File: src/rtl/uart_packet_parser_if.sv
// Byte-in / command-out handshake bundle between uart_rx, the packet parser and the command/ALU controller.
interface uart_packet_parser_if;
  logic [7:0]  in_data_i;
  logic        in_valid_i;
  logic        in_ready_o;
  logic        cmd_valid_o;
  logic        cmd_ready_i;
  logic [7:0]  cmd_op_o;
  logic [15:0] cmd_len_o;
  logic [7:0]  echo_data_o;
  logic        echo_valid_o;
  logic        echo_last_o;
  logic        echo_ready_i;
  logic [31:0] word_data_o;
  logic        word_valid_o;
  logic        word_last_o;
  logic        word_ready_i;
  logic        err_o;

  modport master (
    output in_data_i, in_valid_i, cmd_ready_i, echo_ready_i, word_ready_i,
    input  in_ready_o, cmd_valid_o, cmd_op_o, cmd_len_o, echo_data_o, echo_valid_o,
           echo_last_o, word_data_o, word_valid_o, word_last_o, err_o
  );

  modport slave (
    input  in_data_i, in_valid_i, cmd_ready_i, echo_ready_i, word_ready_i,
    output in_ready_o, cmd_valid_o, cmd_op_o, cmd_len_o, echo_data_o, echo_valid_o,
           echo_last_o, word_data_o, word_valid_o, word_last_o, err_o
  );
endinterface

File: src/rtl/uart_packet_parser.sv
// Frames the uart_rx byte stream into command packets (opcode, reserved, len LSB, len MSB, payload).
// Optional inter-byte idle timeout: define UART_PARSER_TIMEOUT_EN.
module uart_packet_parser #(
  parameter logic [7:0] OP_ECHO = 8'hEC,
  parameter logic [7:0] OP_ADD  = 8'hAD,
  parameter logic [7:0] OP_MUL  = 8'h88,
  parameter logic [7:0] OP_DIV  = 8'hA2
`ifdef UART_PARSER_TIMEOUT_EN
  , parameter int unsigned TIMEOUT_CYCLES = 65536
`endif
) (
  input logic                 clk_i,
  input logic                 rst_ni,
  uart_packet_parser_if.slave bus
);

  localparam logic [2:0] S_OPC   = 3'd0;
  localparam logic [2:0] S_RSV   = 3'd1;
  localparam logic [2:0] S_LSB   = 3'd2;
  localparam logic [2:0] S_MSB   = 3'd3;
  localparam logic [2:0] S_HDR   = 3'd4;
  localparam logic [2:0] S_PAY   = 3'd5;
  localparam logic [2:0] S_DRAIN = 3'd6;

  logic [2:0]  r_state;
  logic [7:0]  r_op;
  logic [7:0]  r_len_lo;
  logic [15:0] r_rem;
  logic        r_is_echo;
  logic [1:0]  r_byte_cnt;
  logic [23:0] r_shift;
  logic [7:0]  r_cmd_op;
  logic [15:0] r_cmd_len;
  logic        r_cmd_valid;
  logic [7:0]  r_echo_data;
  logic        r_echo_valid;
  logic        r_echo_last;
  logic [31:0] r_word;
  logic        r_word_valid;
  logic        r_word_last;
  logic        r_err;

  logic        w_in_ready;
  logic        w_in_fire;
  logic        w_cmd_fire;
  logic        w_echo_fire;
  logic        w_word_fire;
  logic        w_timeout;
  logic [15:0] w_len;
  logic [15:0] w_rem;
  logic        w_is_alu;
  logic        w_bad;

  assign w_in_fire   = bus.in_valid_i && w_in_ready;
  assign w_cmd_fire  = r_cmd_valid && bus.cmd_ready_i;
  assign w_echo_fire = r_echo_valid && bus.echo_ready_i;
  assign w_word_fire = r_word_valid && bus.word_ready_i;

  // Header validation uses the MSB byte directly so the verdict lands one cycle after it.
  assign w_len    = {bus.in_data_i, r_len_lo};
  assign w_rem    = w_len - 16'd4;
  assign w_is_alu = (r_op == OP_ADD) || (r_op == OP_MUL) || (r_op == OP_DIV);
  assign w_bad    = (w_len < 16'd4) || !(w_is_alu || (r_op == OP_ECHO)) ||
                    (w_is_alu && ((w_rem < 16'd8) || (w_rem[1:0] != 2'b00)));

  // NOTE: every always_comb output gets a default first so no path can infer a latch.
  always_comb begin
    w_in_ready = 1'b0;
    case (r_state)
      S_OPC, S_RSV, S_LSB, S_MSB, S_DRAIN: w_in_ready = 1'b1;
      S_PAY: w_in_ready = (r_rem != 16'd0) &&
                          (r_is_echo ? (!r_echo_valid || bus.echo_ready_i)
                                     : (!r_word_valid || bus.word_ready_i));
      default: w_in_ready = 1'b0;
    endcase
  end

`ifdef UART_PARSER_TIMEOUT_EN
  localparam int unsigned IDLE_W = $clog2(TIMEOUT_CYCLES);

  logic [IDLE_W-1:0] r_idle;
  logic              w_idle_run;
  logic              w_stall;

  assign w_idle_run = (r_state == S_RSV) || (r_state == S_LSB) || (r_state == S_MSB) ||
                      (r_state == S_PAY) || (r_state == S_DRAIN);
  assign w_stall    = (r_cmd_valid && !bus.cmd_ready_i) || (r_echo_valid && !bus.echo_ready_i) ||
                      (r_word_valid && !bus.word_ready_i);
  assign w_timeout  = w_idle_run && (r_idle == IDLE_W'(TIMEOUT_CYCLES - 1));

  always_ff @(posedge clk_i or negedge rst_ni) begin
    if (!rst_ni) begin
      r_idle <= '0;
    end else if (!w_idle_run || w_in_fire || w_stall || w_timeout) begin
      r_idle <= '0;
    end else begin
      r_idle <= r_idle + 1'b1;
    end
  end
`else
  assign w_timeout = 1'b0;
`endif

  // NOTE: sequential state uses non-blocking assignments only, so every register samples pre-edge values.
  always_ff @(posedge clk_i or negedge rst_ni) begin
    if (!rst_ni) begin
      r_state      <= S_OPC;
      r_op         <= '0;
      r_len_lo     <= '0;
      r_rem        <= '0;
      r_is_echo    <= 1'b0;
      r_byte_cnt   <= '0;
      r_shift      <= '0;
      r_cmd_op     <= '0;
      r_cmd_len    <= '0;
      r_cmd_valid  <= 1'b0;
      r_echo_data  <= '0;
      r_echo_valid <= 1'b0;
      r_echo_last  <= 1'b0;
      r_word       <= '0;
      r_word_valid <= 1'b0;
      r_word_last  <= 1'b0;
      r_err        <= 1'b0;
    end else begin
      r_err <= 1'b0;
      if (w_timeout) begin
        r_err        <= 1'b1;
        r_state      <= S_OPC;
        r_cmd_valid  <= 1'b0;
        r_echo_valid <= 1'b0;
        r_echo_last  <= 1'b0;
        r_word_valid <= 1'b0;
        r_word_last  <= 1'b0;
      end else begin
        case (r_state)
          S_OPC: if (w_in_fire) begin
            r_op    <= bus.in_data_i;
            r_state <= S_RSV;
          end
          S_RSV: if (w_in_fire) r_state <= S_LSB;
          S_LSB: if (w_in_fire) begin
            r_len_lo <= bus.in_data_i;
            r_state  <= S_MSB;
          end
          S_MSB: if (w_in_fire) begin
            r_rem      <= w_rem;
            r_is_echo  <= (r_op == OP_ECHO);
            r_byte_cnt <= '0;
            if (w_bad) begin
              r_err   <= 1'b1;
              r_state <= ((w_len < 16'd4) || (w_rem == 16'd0)) ? S_OPC : S_DRAIN;
            end else begin
              r_cmd_valid <= 1'b1;
              r_cmd_op    <= r_op;
              r_cmd_len   <= w_len;
              r_state     <= S_HDR;
            end
          end
          S_HDR: if (w_cmd_fire) begin
            r_cmd_valid <= 1'b0;
            r_state     <= (r_rem == 16'd0) ? S_OPC : S_PAY;
          end
          S_PAY: begin
            // A byte accepted in the same cycle as an output handshake reloads the channel; later writes win.
            if (r_is_echo) begin
              if (w_echo_fire) begin
                r_echo_valid <= 1'b0;
                r_echo_last  <= 1'b0;
                if (r_echo_last) r_state <= S_OPC;
              end
              if (w_in_fire) begin
                r_echo_data  <= bus.in_data_i;
                r_echo_valid <= 1'b1;
                r_echo_last  <= (r_rem == 16'd1);
                r_rem        <= r_rem - 16'd1;
              end
            end else begin
              if (w_word_fire) begin
                r_word_valid <= 1'b0;
                r_word_last  <= 1'b0;
                if (r_word_last) r_state <= S_OPC;
              end
              if (w_in_fire) begin
                r_rem      <= r_rem - 16'd1;
                r_byte_cnt <= r_byte_cnt + 2'd1;
                if (r_byte_cnt == 2'd3) begin
                  r_word       <= {bus.in_data_i, r_shift};
                  r_word_valid <= 1'b1;
                  r_word_last  <= (r_rem == 16'd1);
                end else begin
                  r_shift <= {bus.in_data_i, r_shift[23:8]};
                end
              end
            end
          end
          S_DRAIN: if (w_in_fire) begin
            r_rem <= r_rem - 16'd1;
            if (r_rem == 16'd1) r_state <= S_OPC;
          end
          default: r_state <= S_OPC;
        endcase
      end
    end
  end

  assign bus.in_ready_o   = w_in_ready;
  assign bus.cmd_valid_o  = r_cmd_valid;
  assign bus.cmd_op_o     = r_cmd_op;
  assign bus.cmd_len_o    = r_cmd_len;
  assign bus.echo_data_o  = r_echo_data;
  assign bus.echo_valid_o = r_echo_valid;
  assign bus.echo_last_o  = r_echo_last;
  assign bus.word_data_o  = r_word;
  assign bus.word_valid_o = r_word_valid;
  assign bus.word_last_o  = r_word_last;
  assign bus.err_o        = r_err;

endmodule

File: src/flat_wrapper.sv
// flat-port wrapper written by rule: the top's interface ports become plain ports
module uart_packet_parser_flat 
#(
  parameter logic [7:0] OP_ECHO = 8'hEC,
  parameter logic [7:0] OP_ADD  = 8'hAD,
  parameter logic [7:0] OP_MUL  = 8'h88,
  parameter logic [7:0] OP_DIV  = 8'hA2

)
  (clk_i, rst_ni, bus_in_data_i, bus_in_valid_i, bus_cmd_ready_i, bus_echo_ready_i, bus_word_ready_i, bus_in_ready_o, bus_cmd_valid_o, bus_cmd_op_o, bus_cmd_len_o, bus_echo_data_o, bus_echo_valid_o, bus_echo_last_o, bus_word_data_o, bus_word_valid_o, bus_word_last_o, bus_err_o);
  uart_packet_parser_if bus_i ();
  input logic clk_i;
  input logic rst_ni;
  input wire logic [$bits(bus_i.in_data_i)-1:0] bus_in_data_i;
  input wire logic [$bits(bus_i.in_valid_i)-1:0] bus_in_valid_i;
  input wire logic [$bits(bus_i.cmd_ready_i)-1:0] bus_cmd_ready_i;
  input wire logic [$bits(bus_i.echo_ready_i)-1:0] bus_echo_ready_i;
  input wire logic [$bits(bus_i.word_ready_i)-1:0] bus_word_ready_i;
  output wire logic [$bits(bus_i.in_ready_o)-1:0] bus_in_ready_o;
  output wire logic [$bits(bus_i.cmd_valid_o)-1:0] bus_cmd_valid_o;
  output wire logic [$bits(bus_i.cmd_op_o)-1:0] bus_cmd_op_o;
  output wire logic [$bits(bus_i.cmd_len_o)-1:0] bus_cmd_len_o;
  output wire logic [$bits(bus_i.echo_data_o)-1:0] bus_echo_data_o;
  output wire logic [$bits(bus_i.echo_valid_o)-1:0] bus_echo_valid_o;
  output wire logic [$bits(bus_i.echo_last_o)-1:0] bus_echo_last_o;
  output wire logic [$bits(bus_i.word_data_o)-1:0] bus_word_data_o;
  output wire logic [$bits(bus_i.word_valid_o)-1:0] bus_word_valid_o;
  output wire logic [$bits(bus_i.word_last_o)-1:0] bus_word_last_o;
  output wire logic [$bits(bus_i.err_o)-1:0] bus_err_o;
  assign bus_i.in_data_i = bus_in_data_i;
  assign bus_i.in_valid_i = bus_in_valid_i;
  assign bus_i.cmd_ready_i = bus_cmd_ready_i;
  assign bus_i.echo_ready_i = bus_echo_ready_i;
  assign bus_i.word_ready_i = bus_word_ready_i;
  assign bus_in_ready_o = bus_i.in_ready_o;
  assign bus_cmd_valid_o = bus_i.cmd_valid_o;
  assign bus_cmd_op_o = bus_i.cmd_op_o;
  assign bus_cmd_len_o = bus_i.cmd_len_o;
  assign bus_echo_data_o = bus_i.echo_data_o;
  assign bus_echo_valid_o = bus_i.echo_valid_o;
  assign bus_echo_last_o = bus_i.echo_last_o;
  assign bus_word_data_o = bus_i.word_data_o;
  assign bus_word_valid_o = bus_i.word_valid_o;
  assign bus_word_last_o = bus_i.word_last_o;
  assign bus_err_o = bus_i.err_o;
  uart_packet_parser #(.OP_ECHO(OP_ECHO), .OP_ADD(OP_ADD), .OP_MUL(OP_MUL), .OP_DIV(OP_DIV)) u_core (.clk_i(clk_i), .rst_ni(rst_ni), .bus(bus_i));
endmodule
File: config.mk
export PLATFORM = ihp-sg13g2
export DESIGN_NAME = uart_packet_parser_flat
export DESIGN_NICKNAME = d
export VERILOG_FILES = /design/src/rtl/uart_packet_parser_if.sv /design/src/rtl/uart_packet_parser.sv /design/src/flat_wrapper.sv
export SDC_FILE = /design/constraint.sdc
export NUM_CORES = 1
export LEC_CHECK = 0
export ABC_AREA = 1
export CORE_MARGIN = 20
export CORE_UTILIZATION = 29
export DETAILED_ROUTE_END_ITERATION = 16
export DONT_BUFFER_PORTS = 1
export GPL_ROUTABILITY_DRIVEN = 0
export PLACE_DENSITY = 0.55
export SLEW_MARGIN = 20
export SYNTH_ARGS = -nofsm -noshare
export SYNTH_HDL_FRONTEND = slang
export SYNTH_SLANG_ARGS = --single-unit
File: constraint.sdc
create_clock -name clk_i -period 3.1 [get_ports clk_i]
set_input_delay 0.62 -clock clk_i [delete_from_list [all_inputs] [get_ports clk_i]]
set_output_delay 0.62 -clock clk_i [all_outputs]
set_load 0.05 [all_outputs]
==> results of run 1 <==
[through the flow]
stage	cells	instance area (um2)	worst slack (ns)	power (mW)
after floorplan	674	11100	1.18	4.11
after global placement	685	11000	0.910	4.38
after detailed placement	685	11000	0.845	4.39
after CTS	738	12500	0.859	6.56
after global routing	738	12500	0.711	6.81
final	738	12500	0.879	6.52
[worst paths after layout]
path	from	to	slack (ns)	depth (start not counted)
worst max-delay path	u_core.r_rem[5]	bus_in_ready_o	0.88	7
worst min-delay path	u_core.r_shift[2]	u_core.r_shift[2]	0.29	2
worst max register to register	u_core.r_rem[5]	u_core.r_shift[12]	0.97	15
worst min register to register	u_core.r_shift[2]	u_core.r_shift[2]	0.29	2
max in group asynchronous	rst_ni	u_core.bus.word_data_o[14]	2.63	0
min in group asynchronous	rst_ni	u_core.bus.cmd_len_o[7]	0.36	0
[worst max-delay path, cell delays in order (launching register included)]
cell	delay (ns)
dfrbpq_1	0.21
nor2_1	0.10
nand4_1	0.16
nor2b_1	0.19
nand2_1	0.15
o21ai_1	0.07
nand3b_1	0.14
buf_1	0.22
[cell type report]
class                      instances  area, um2  share of cell area (%)
inverter                          84        466                    3.72
multi-input combinational        429       3780                    30.1
timing repair buffer              40        292                    2.33
sequential                       132       6470                    51.6
clock buffer                      49       1500                    12.0
clock inverter                     4       21.8                   0.174
[cells in the mapped netlist, types with 6 or more instances]
cell type  number  area, um2
buf_2           9       81.6
nand2b_1        7       63.5
dfrbpq_1      132       6470
nor2_1         50        363
buf_8           8        189
buf_1           6       43.5
inv_1          81        441
a21oi_1        43        390
o21ai_1       116       1050
nor2b_1         8       72.6
nor3_1          6       54.4
mux2_1         10        181
nand2_1       128        929
nand3_1        20        181
nand2_2        11        120
[sequential cells by signal, indices dropped and copies added, names as in the netlist]
| name | flops |
|---|---|
| u_core.bus.word_data_o | 32 |
| u_core.r_shift | 24 |
| u_core.bus.cmd_len_o | 16 |
| u_core.r_rem | 16 |
| u_core.bus.cmd_op_o | 8 |
| u_core.bus.echo_data_o | 8 |
| u_core.r_len_lo | 8 |
| u_core.r_op | 8 |
| u_core.r_state | 3 |
| u_core.r_byte_cnt | 2 |
| u_core.bus.cmd_valid_o | 1 |
| u_core.bus.echo_last_o | 1 |
| u_core.bus.echo_valid_o | 1 |
| u_core.bus.err_o | 1 |
| u_core.bus.word_last_o | 1 |
| u_core.bus.word_valid_o | 1 |
| u_core.r_is_echo | 1 |
[power groups by stage]
stage | Clock, mW | Sequential, mW | Combinational [mW]
2_1_floorplan | 0 | 3.39 | 0.724
3_3_place_gp | 0 | 3.52 | 0.862
3_5_place_dp | 0 | 3.51 | 0.875
4_1_cts | 2.18 | 3.50 | 0.878
5_1_grt | 2.27 | 3.54 | 1.00
6_report | 2.16 | 3.48 | 0.874
[cells by family after synthesis]
kind of cell | Yosys count
flip-flops | 132
AND/OR/NAND/NOR | 250
multiplexers | 10
AO/OA/AOI/OAI | 165
buffers and inverters | 113
XOR/XNOR | 4
[metal layers]
metal	part of all wire, %	GRT usage [%]
Metal2	53	13.2
Metal3	46	9.40
Metal4	0.81	0
Metal5	0	0
==> flow_summary.ini, run 1 <==
[cells_and_area]
utilization_pct = 33.2
nNetsFinal = 750
fillCellCount = 2455
final_common_cell = dfrbpq_1
mostFrequentLayoutCells = dfrbpq_1 (132), nand2_1 (128), o21ai_1 (116)
layout-drive-gt1-share_pct = 9.62
diodes = 0
area_delta_synth_final_pct = 12.4

[global_routing]
grt_max_degree = 133
grt.total_usage_pct = 5.55
grt_overflow = 0
antenna_found_initial = 0
first_global_vias = 4725
grt_pass1_wl_um = 33900

[die]
fp.coreArea_um2 = 37800
fp.dieH_um = 236
num_tap_cells = 0
rows = 51
pin_count = 85
start_util_pct = 29.5
die_w_um = 236
fp.dieArea_um2 = 55700

[synth]
ys_seq_area_share_pct = 58.0
yosysWarnings = 1
muxShareOfSynthArea_pct = 1.63
synth_ff_type = dfrbpq_1
syn-num-nets = 688
synth_comb_area_leader = simple AND/OR/NAND/NOR gates
ys_types = 33
yosys.area_share.simple_pct = 18.2
ys_seq_elements = 132
synth_area_um2 = 11100
syn_inst = 674
synthXorXnorAreaFrac_pct = 0.521
synth_compound_area_share_pct = 13.6
synth_area_per_cell_um2 = 16.5

[drt]
wl_metal3_um = 10600
drt_wl_total_um = 23000
drt_iter0_drc = 228
ant_nets = 0
routed-wl-metal4_um = 186
dr.pass1.iters = 4
routedWlPerCell_um = 31.2
vias = 4582
vias_per_cell = 6.21
wl_metal2_um = 12200
drc = 0

[setup_path]
cp-end-kind = output port
timing.critical_path.required_ns = 2.48
arrival_ns = 1.60
worst-setup-path-type = register to output port
start_kind = register
cp_max_fo = 5

[power]
power.share.clock_pct = 33.2
power.density_nw_per_um2 = 520
power.leakage_nw = 1640
ir_drop_mv = 9.65
p_comb_share_pct = 13.4
seq_power_share_pct = 53.4
p_int_mw = 4.83
switching_share_pct = 25.9
p_sw_mw = 1.69

[run]
drv.max_cap_violation_count = 0

[placed_design]
hpwlAfterDp_um = 16800
io_buffer_count = 0

[clocking]
cts_hold_buf = 0
clock_latency_ns = 0.37
cts-resized-gates = 0
postCtsSetupBuffers = 0
cts_max_path_buffers = 3
ctsHtreeMaxLevel = 5
clk_pin_slew_ns = 0.02
cts_buffers = 49
cts.root.buffer_cell = buf_8
cts_tree = done
cts.sinks = 132

[sta]
fmax_mhz = 450
hold_ws_ns = 0.288
hold_viol_final = 0
worst_pin_slew_ns = 0.362
slew_viol_final = 0
skew_ns = 0.0132
slew_headroom_pct = 85.6
setup_violations = 0
grt_setup_unrepaired = false
drv_fanout = 1
fin_tns_setup_ns = 0
min_period_ns = 2.22
min_period_over_period_pct = 71.6

[outcome]
violations = max-fanout violations
status = complete, but fails checks

[hold_path]
worst_hold_path_type = register to register
Note: power is estimated with default switching activity, not from simulation.
==> run 2: changes to the inputs <==
- clock period: 3.1 -> 2.2 ns (I/O delays scaled with it)
==> run 2 against run 1 <==
Effect of this change:
- the run still ends with max-fanout violations unresolved
- first-iteration DRC count is 33% lower
- core utilization rose by 0.25 points
- power is 41% higher
- register-to-register slack lost 0.66 ns
- non-clock buffer count grew 9
- combinational power is 41% higher
- largest power group unchanged
==> flow_summary.ini, run 2 (synthesis results as in run 1) <==
[power]
power.leakage_nw = 1640
power.density_nw_per_um2 = 727
ir_drop_mv = 9.36

[sta]
slew_headroom_pct = 86.0
drv_fanout = 1
fin_tns_setup_ns = 0
grt_setup_unrepaired = false
final.setup.worst_slack_ns = 0.209
min_period_over_period_pct = 90.5
fmax_mhz = 502
slew_viol_final = 0
setup_violations = 0
worst_pin_slew_ns = 0.352
min_period_ns = 1.99
skew_ns = 0.00895
hold_viol_final = 0

[hold_path]
worst_hold_path_type = input pin to asynchronous set/reset pin

[drt]
routedWlPerCell_um = 30.7
dr.pass1.iters = 4
ant_nets = 0
drt_iter0_drc = 153
drc = 0
vias = 4658
drt_wl_total_um = 22900
vias_per_cell = 6.24

[cells_and_area]
diodes = 0
fillCellCount = 2460
utilization_pct = 33.4
mostFrequentLayoutCells = dfrbpq_1 (132), nand2_1 (128), o21ai_1 (116)
largest_reg_flops = 32
layout-drive-gt1-share_pct = 10.2
final_common_cell = dfrbpq_1
area_delta_synth_final_pct = 13.3
nNetsFinal = 759

[setup_path]
arrival_ns = 1.55
worst-setup-path-type = register to output port
cp-startpoint = u_core.r_rem[8]
ff2ff_setup_slack_ns = 0.31
reg2reg_from = u_core.r_len_lo[2]
start_kind = register
cp_max_fo = 3
regToRegEndpoint = u_core.bus.cmd_op_o[5]
cp-endpoint = bus_in_ready_o
cp-end-kind = output port
timing.critical_path.required_ns = 1.76
reg2reg_depth = 14

[clocking]
cts_hold_buf = 0
clk_pin_slew_ns = 0.03
cts_tree = done
cts_max_path_buffers = 3
cts_buffers = 49
cts-resized-gates = 0
ctsHtreeMaxLevel = 5
postCtsSetupBuffers = 0
cts.root.buffer_cell = buf_8
clock_latency_ns = 0.37
cts.sinks = 132

[die]
pin_count = 85
start_util_pct = 29.5
rows = 51
fp.dieArea_um2 = 55700
num_tap_cells = 0
fp.dieH_um = 236
die_w_um = 236
fp.coreArea_um2 = 37800

[outcome]
status = complete, but fails checks
violations = max-fanout violations

[global_routing]
grt.total_usage_pct = 5.56
grt_pass1_wl_um = 34100
antenna_found_initial = 0
first_global_vias = 4770
grt_overflow = 0
grt_max_degree = 133

[placed_design]
dpl_worst_slack_ns = 0.309
hpwlAfterDp_um = 16500
io_buffer_count = 0

[run]
drv.max_cap_violation_count = 0
-- run 2: cell types whose count changed in the layout (fill, tap and decap cells not counted), sizes merged --
cell  previous run  this run
buf             89        98
-- run 2: layout make-up --
cell class | instances | area, um2 | share of cell area [%]
Clock buffer | 49 | 1500 | 11.9
Clock inverter | 4 | 21.8 | 0.173
Sequential cell | 132 | 6470 | 51.2
Inverter | 84 | 466 | 3.69
Multi-Input combinational cell | 429 | 3780 | 29.9
Timing Repair Buffer | 49 | 386 | 3.06
-- run 2: worst min path at each step --
| stage | startpoint | endpoint | slack, ns | depth (start not counted) |
|---|---|---|---|---|
| finish | rst_ni | u_core.r_rem[10] | 0.19 | 0 |
| detailed placement | u_core.r_shift[11] | u_core.r_shift[11] | 0.28 | 2 |
| global route | bus_cmd_ready_i | u_core.bus.cmd_valid_o | 0.23 | 3 |
| global placement | u_core.r_shift[15] | u_core.r_shift[15] | 0.28 | 2 |
| floorplan | u_core.r_shift[3] | u_core.r_shift[3] | 0.27 | 2 |
| CTS | bus_cmd_ready_i | u_core.bus.cmd_valid_o | 0.23 | 3 |
-- run 2: stage by stage --
stage | total power [mW] | instances | cell area (um2) | hold slack [ns]
after CTS | 9.23 | 747 | 12600 | 0.228
final | 9.18 | 747 | 12600 | 0.188
after global placement | 6.15 | 694 | 11100 | 0.277
after detailed placement | 6.16 | 694 | 11100 | 0.281
after global routing | 9.59 | 747 | 12600 | 0.233
after floorplan | 5.79 | 674 | 11100 | 0.267
-- run 2: worst max-delay path, stage by stage (launching register included) --
cell and delay (ns):
dfrbpq_1 0.17, inv_1 0.06, nand2_1 0.10, nor4_1 0.25, nand2_1 0.18, o21ai_1 0.08, nand3b_1 0.13, buf_1 0.22
-- run 2: power breakdown --
part	switching, mW	total [mW]	internal (mW)
registers	0.708	4.89	4.19
logic	0.766	1.23	0.467
clock network	0.895	3.05	2.16
-- run 2: layer usage --
metal | up-vias | routed length [um] | GRT usage [%]
Metal1 | 2449 | - | -
Metal2 | 2152 | 11900 | 12.8
Metal3 | 57 | 10800 | 9.69
Metal4 | 0 | 242 | 0.0236
Metal5 | - | 0 | 0
==> run 3: changes to the inputs <==
- CELL_PAD_IN_SITES_DETAIL_PLACEMENT: not set -> 1
- CELL_PAD_IN_SITES_GLOBAL_PLACEMENT: not set -> 1
- PLACE_DENSITY: 0.55 -> 0.63
==> run 3 against run 2 <==
Effect of this change:
- the flow still finishes with violations (max-fanout violations)
- core utilization grew 0.15 points
- worst setup slack gained 0.0043 ns
- cell area grew 0.46%
- clock power is essentially flat
- cell count grew 0.67%
- die area is the same
- first-iteration DRC count shrank 3.9%
==> flow_summary.ini, run 3 (synthesis results as in run 1) <==
[power]
p_int_mw = 6.82
power.leakage_nw = 1570
power.share.clock_pct = 33.2
ir_drop_mv = 14.0
seq_power_share_pct = 53.0
p_sw_mw = 2.40
switching_share_pct = 26.0
power.density_nw_per_um2 = 728
p_comb_share_pct = 13.9

[setup_path]
cp_num_buf_inv = 2
start_kind = register
critPathSlowestCell = nor4_1
cp-startpoint = u_core.r_rem[8]
slowest_delay_ns = 0.26
worst-setup-path-type = register to output port
ff2ff_setup_slack_ns = 0.24
regToRegEndpoint = u_core.bus.cmd_len_o[10]
cp_max_fo = 3
reg2reg_depth = 15
worstPathCellList = inv_1 -> nand2_1 -> nor4_1 -> nand2_1 -> o21ai_1 -> nand3b_1 -> buf_1
timing.critical_path.required_ns = 1.76
arrival_ns = 1.55
path_delay_family = simple AND/OR/NAND/NOR gates
cp_common_cell = nand2_1
reg2reg_from = u_core.r_len_lo[2]
worst-path-stages = 7
cp-end-kind = output port

[sta]
drv_fanout = 1
slew_headroom_pct = 86.6
skew_ns = 0.0157
worst_pin_slew_ns = 0.335
fmax_mhz = 503
fin_tns_setup_ns = 0
min_period_ns = 1.99
hold_viol_final = 0
min_period_over_period_pct = 90.3
final.setup.worst_slack_ns = 0.213
grt_setup_unrepaired = false
setup_violations = 0
slew_viol_final = 0

[cells_and_area]
nNetsFinal = 764
layout-drive-gt1-share_pct = 10.6
largest_reg_flops = 32
final_common_cell = dfrbpq_1
area_delta_synth_final_pct = 13.8
fin_area_um2 = 12700
fillCellCount = 2672
diodes = 0
mostFrequentLayoutCells = dfrbpq_1 (132), nand2_1 (128), o21ai_1 (116)
utilization_pct = 33.6

[drt]
wl_metal2_um = 12300
vias = 4693
routed-wl-metal4_um = 200
ant_nets = 0
drt_wl_total_um = 23900
wl_metal3_um = 11300
drt_iter0_drc = 147
dr.pass1.iters = 4
routedWlPerCell_um = 31.7
vias_per_cell = 6.24
drc = 0

[global_routing]
grt_max_degree = 133
first_global_vias = 5060
grt_overflow = 0
grt.total_usage_pct = 5.79
grt_pass1_wl_um = 35800
antenna_found_initial = 0

[clocking]
postCtsSetupBuffers = 0
cts_buffers = 49
cts_hold_buf = 0
clk_pin_slew_ns = 0.03
clock_latency_ns = 0.38
cts.sinks = 132
cts-resized-gates = 0
cts.root.buffer_cell = buf_8
cts_max_path_buffers = 3
cts_tree = done
ctsHtreeMaxLevel = 5

[outcome]
status = complete, but fails checks
violations = max-fanout violations

[die]
die_w_um = 236
start_util_pct = 29.5
fp.coreArea_um2 = 37800
pin_count = 85
fp.dieH_um = 236
fp.dieArea_um2 = 55700
rows = 51
num_tap_cells = 0

[placed_design]
placedInstanceArea_um2 = 11100
io_buffer_count = 0
dpl_worst_slack_ns = 0.193
hpwlAfterDp_um = 17200

[hold_path]
worst_hold_path_type = input pin to asynchronous set/reset pin

[run]
drv.max_cap_violation_count = 0
[run 3: changes by cell type in the layout (fill, tap and decap cells not counted)]
cell   delta
buf_2     +3
buf_1     +1
buf_8     +1
[run 3: worst max path at each step]
stage                           endpoint  slack (ns)
2_1_floorplan  u_core.bus.word_data_o[7]        0.43
3_3_place_gp      u_core.bus.cmd_op_o[5]        0.25
3_5_place_dp      u_core.bus.cmd_op_o[6]        0.19
4_1_cts                   bus_in_ready_o        0.16
5_1_grt                   bus_in_ready_o       0.006
6_report                  bus_in_ready_o        0.21
[run 3: routing by layer]
layer / vias up / track usage [%] / part of all wire, %
Metal5: - / 0 / 0
Metal4: 0 / 0 / 0.84
Metal3: 28 / 9.96 / 48
Metal2: 2212 / 13.6 / 52
Metal1: 2453 / - / -
[run 3: cell type report]
class | count | area (um2) | share of cell area, %
clock buffers | 49 | 1500 | 11.9
clock inverters | 4 | 21.8 | 0.172
inverters | 84 | 466 | 3.68
multi-input cells | 429 | 3780 | 29.8
flip-flops and latches | 132 | 6470 | 51.0
repair buffers | 54 | 445 | 3.51
[run 3: worst reg2reg max path: cells and delay by family (launching register included)]
family / cells / stage delay (ns)
AND/OR/NAND/NOR: 10 / 0.90
buffers and inverters: 3 / 0.43
flip-flops: 1 / 0.26
AO/OA/AOI/OAI: 1 / 0.07
XOR/XNOR: 1 / 0.16
[run 3: stage by stage]
stage	cells	power, mW	hold WS (ns)
after global routing	752	9.67	0.237
after detailed placement	698	6.20	0.282
after floorplan	674	5.79	0.267
after CTS	751	9.29	0.237
final	752	9.23	0.195
after global placement	698	6.17	0.278
[run 3: power groups by stage]
| stage | clock [mW] | sequential [mW] | combinational (mW) |
|---|---|---|---|
| global placement | 0 | 4.92 | 1.25 |
| global route | 3.24 | 4.96 | 1.47 |
| finish | 3.06 | 4.89 | 1.28 |
| CTS | 3.10 | 4.91 | 1.28 |
| floorplan | 0 | 4.77 | 1.02 |
| detailed placement | 0 | 4.93 | 1.27 |
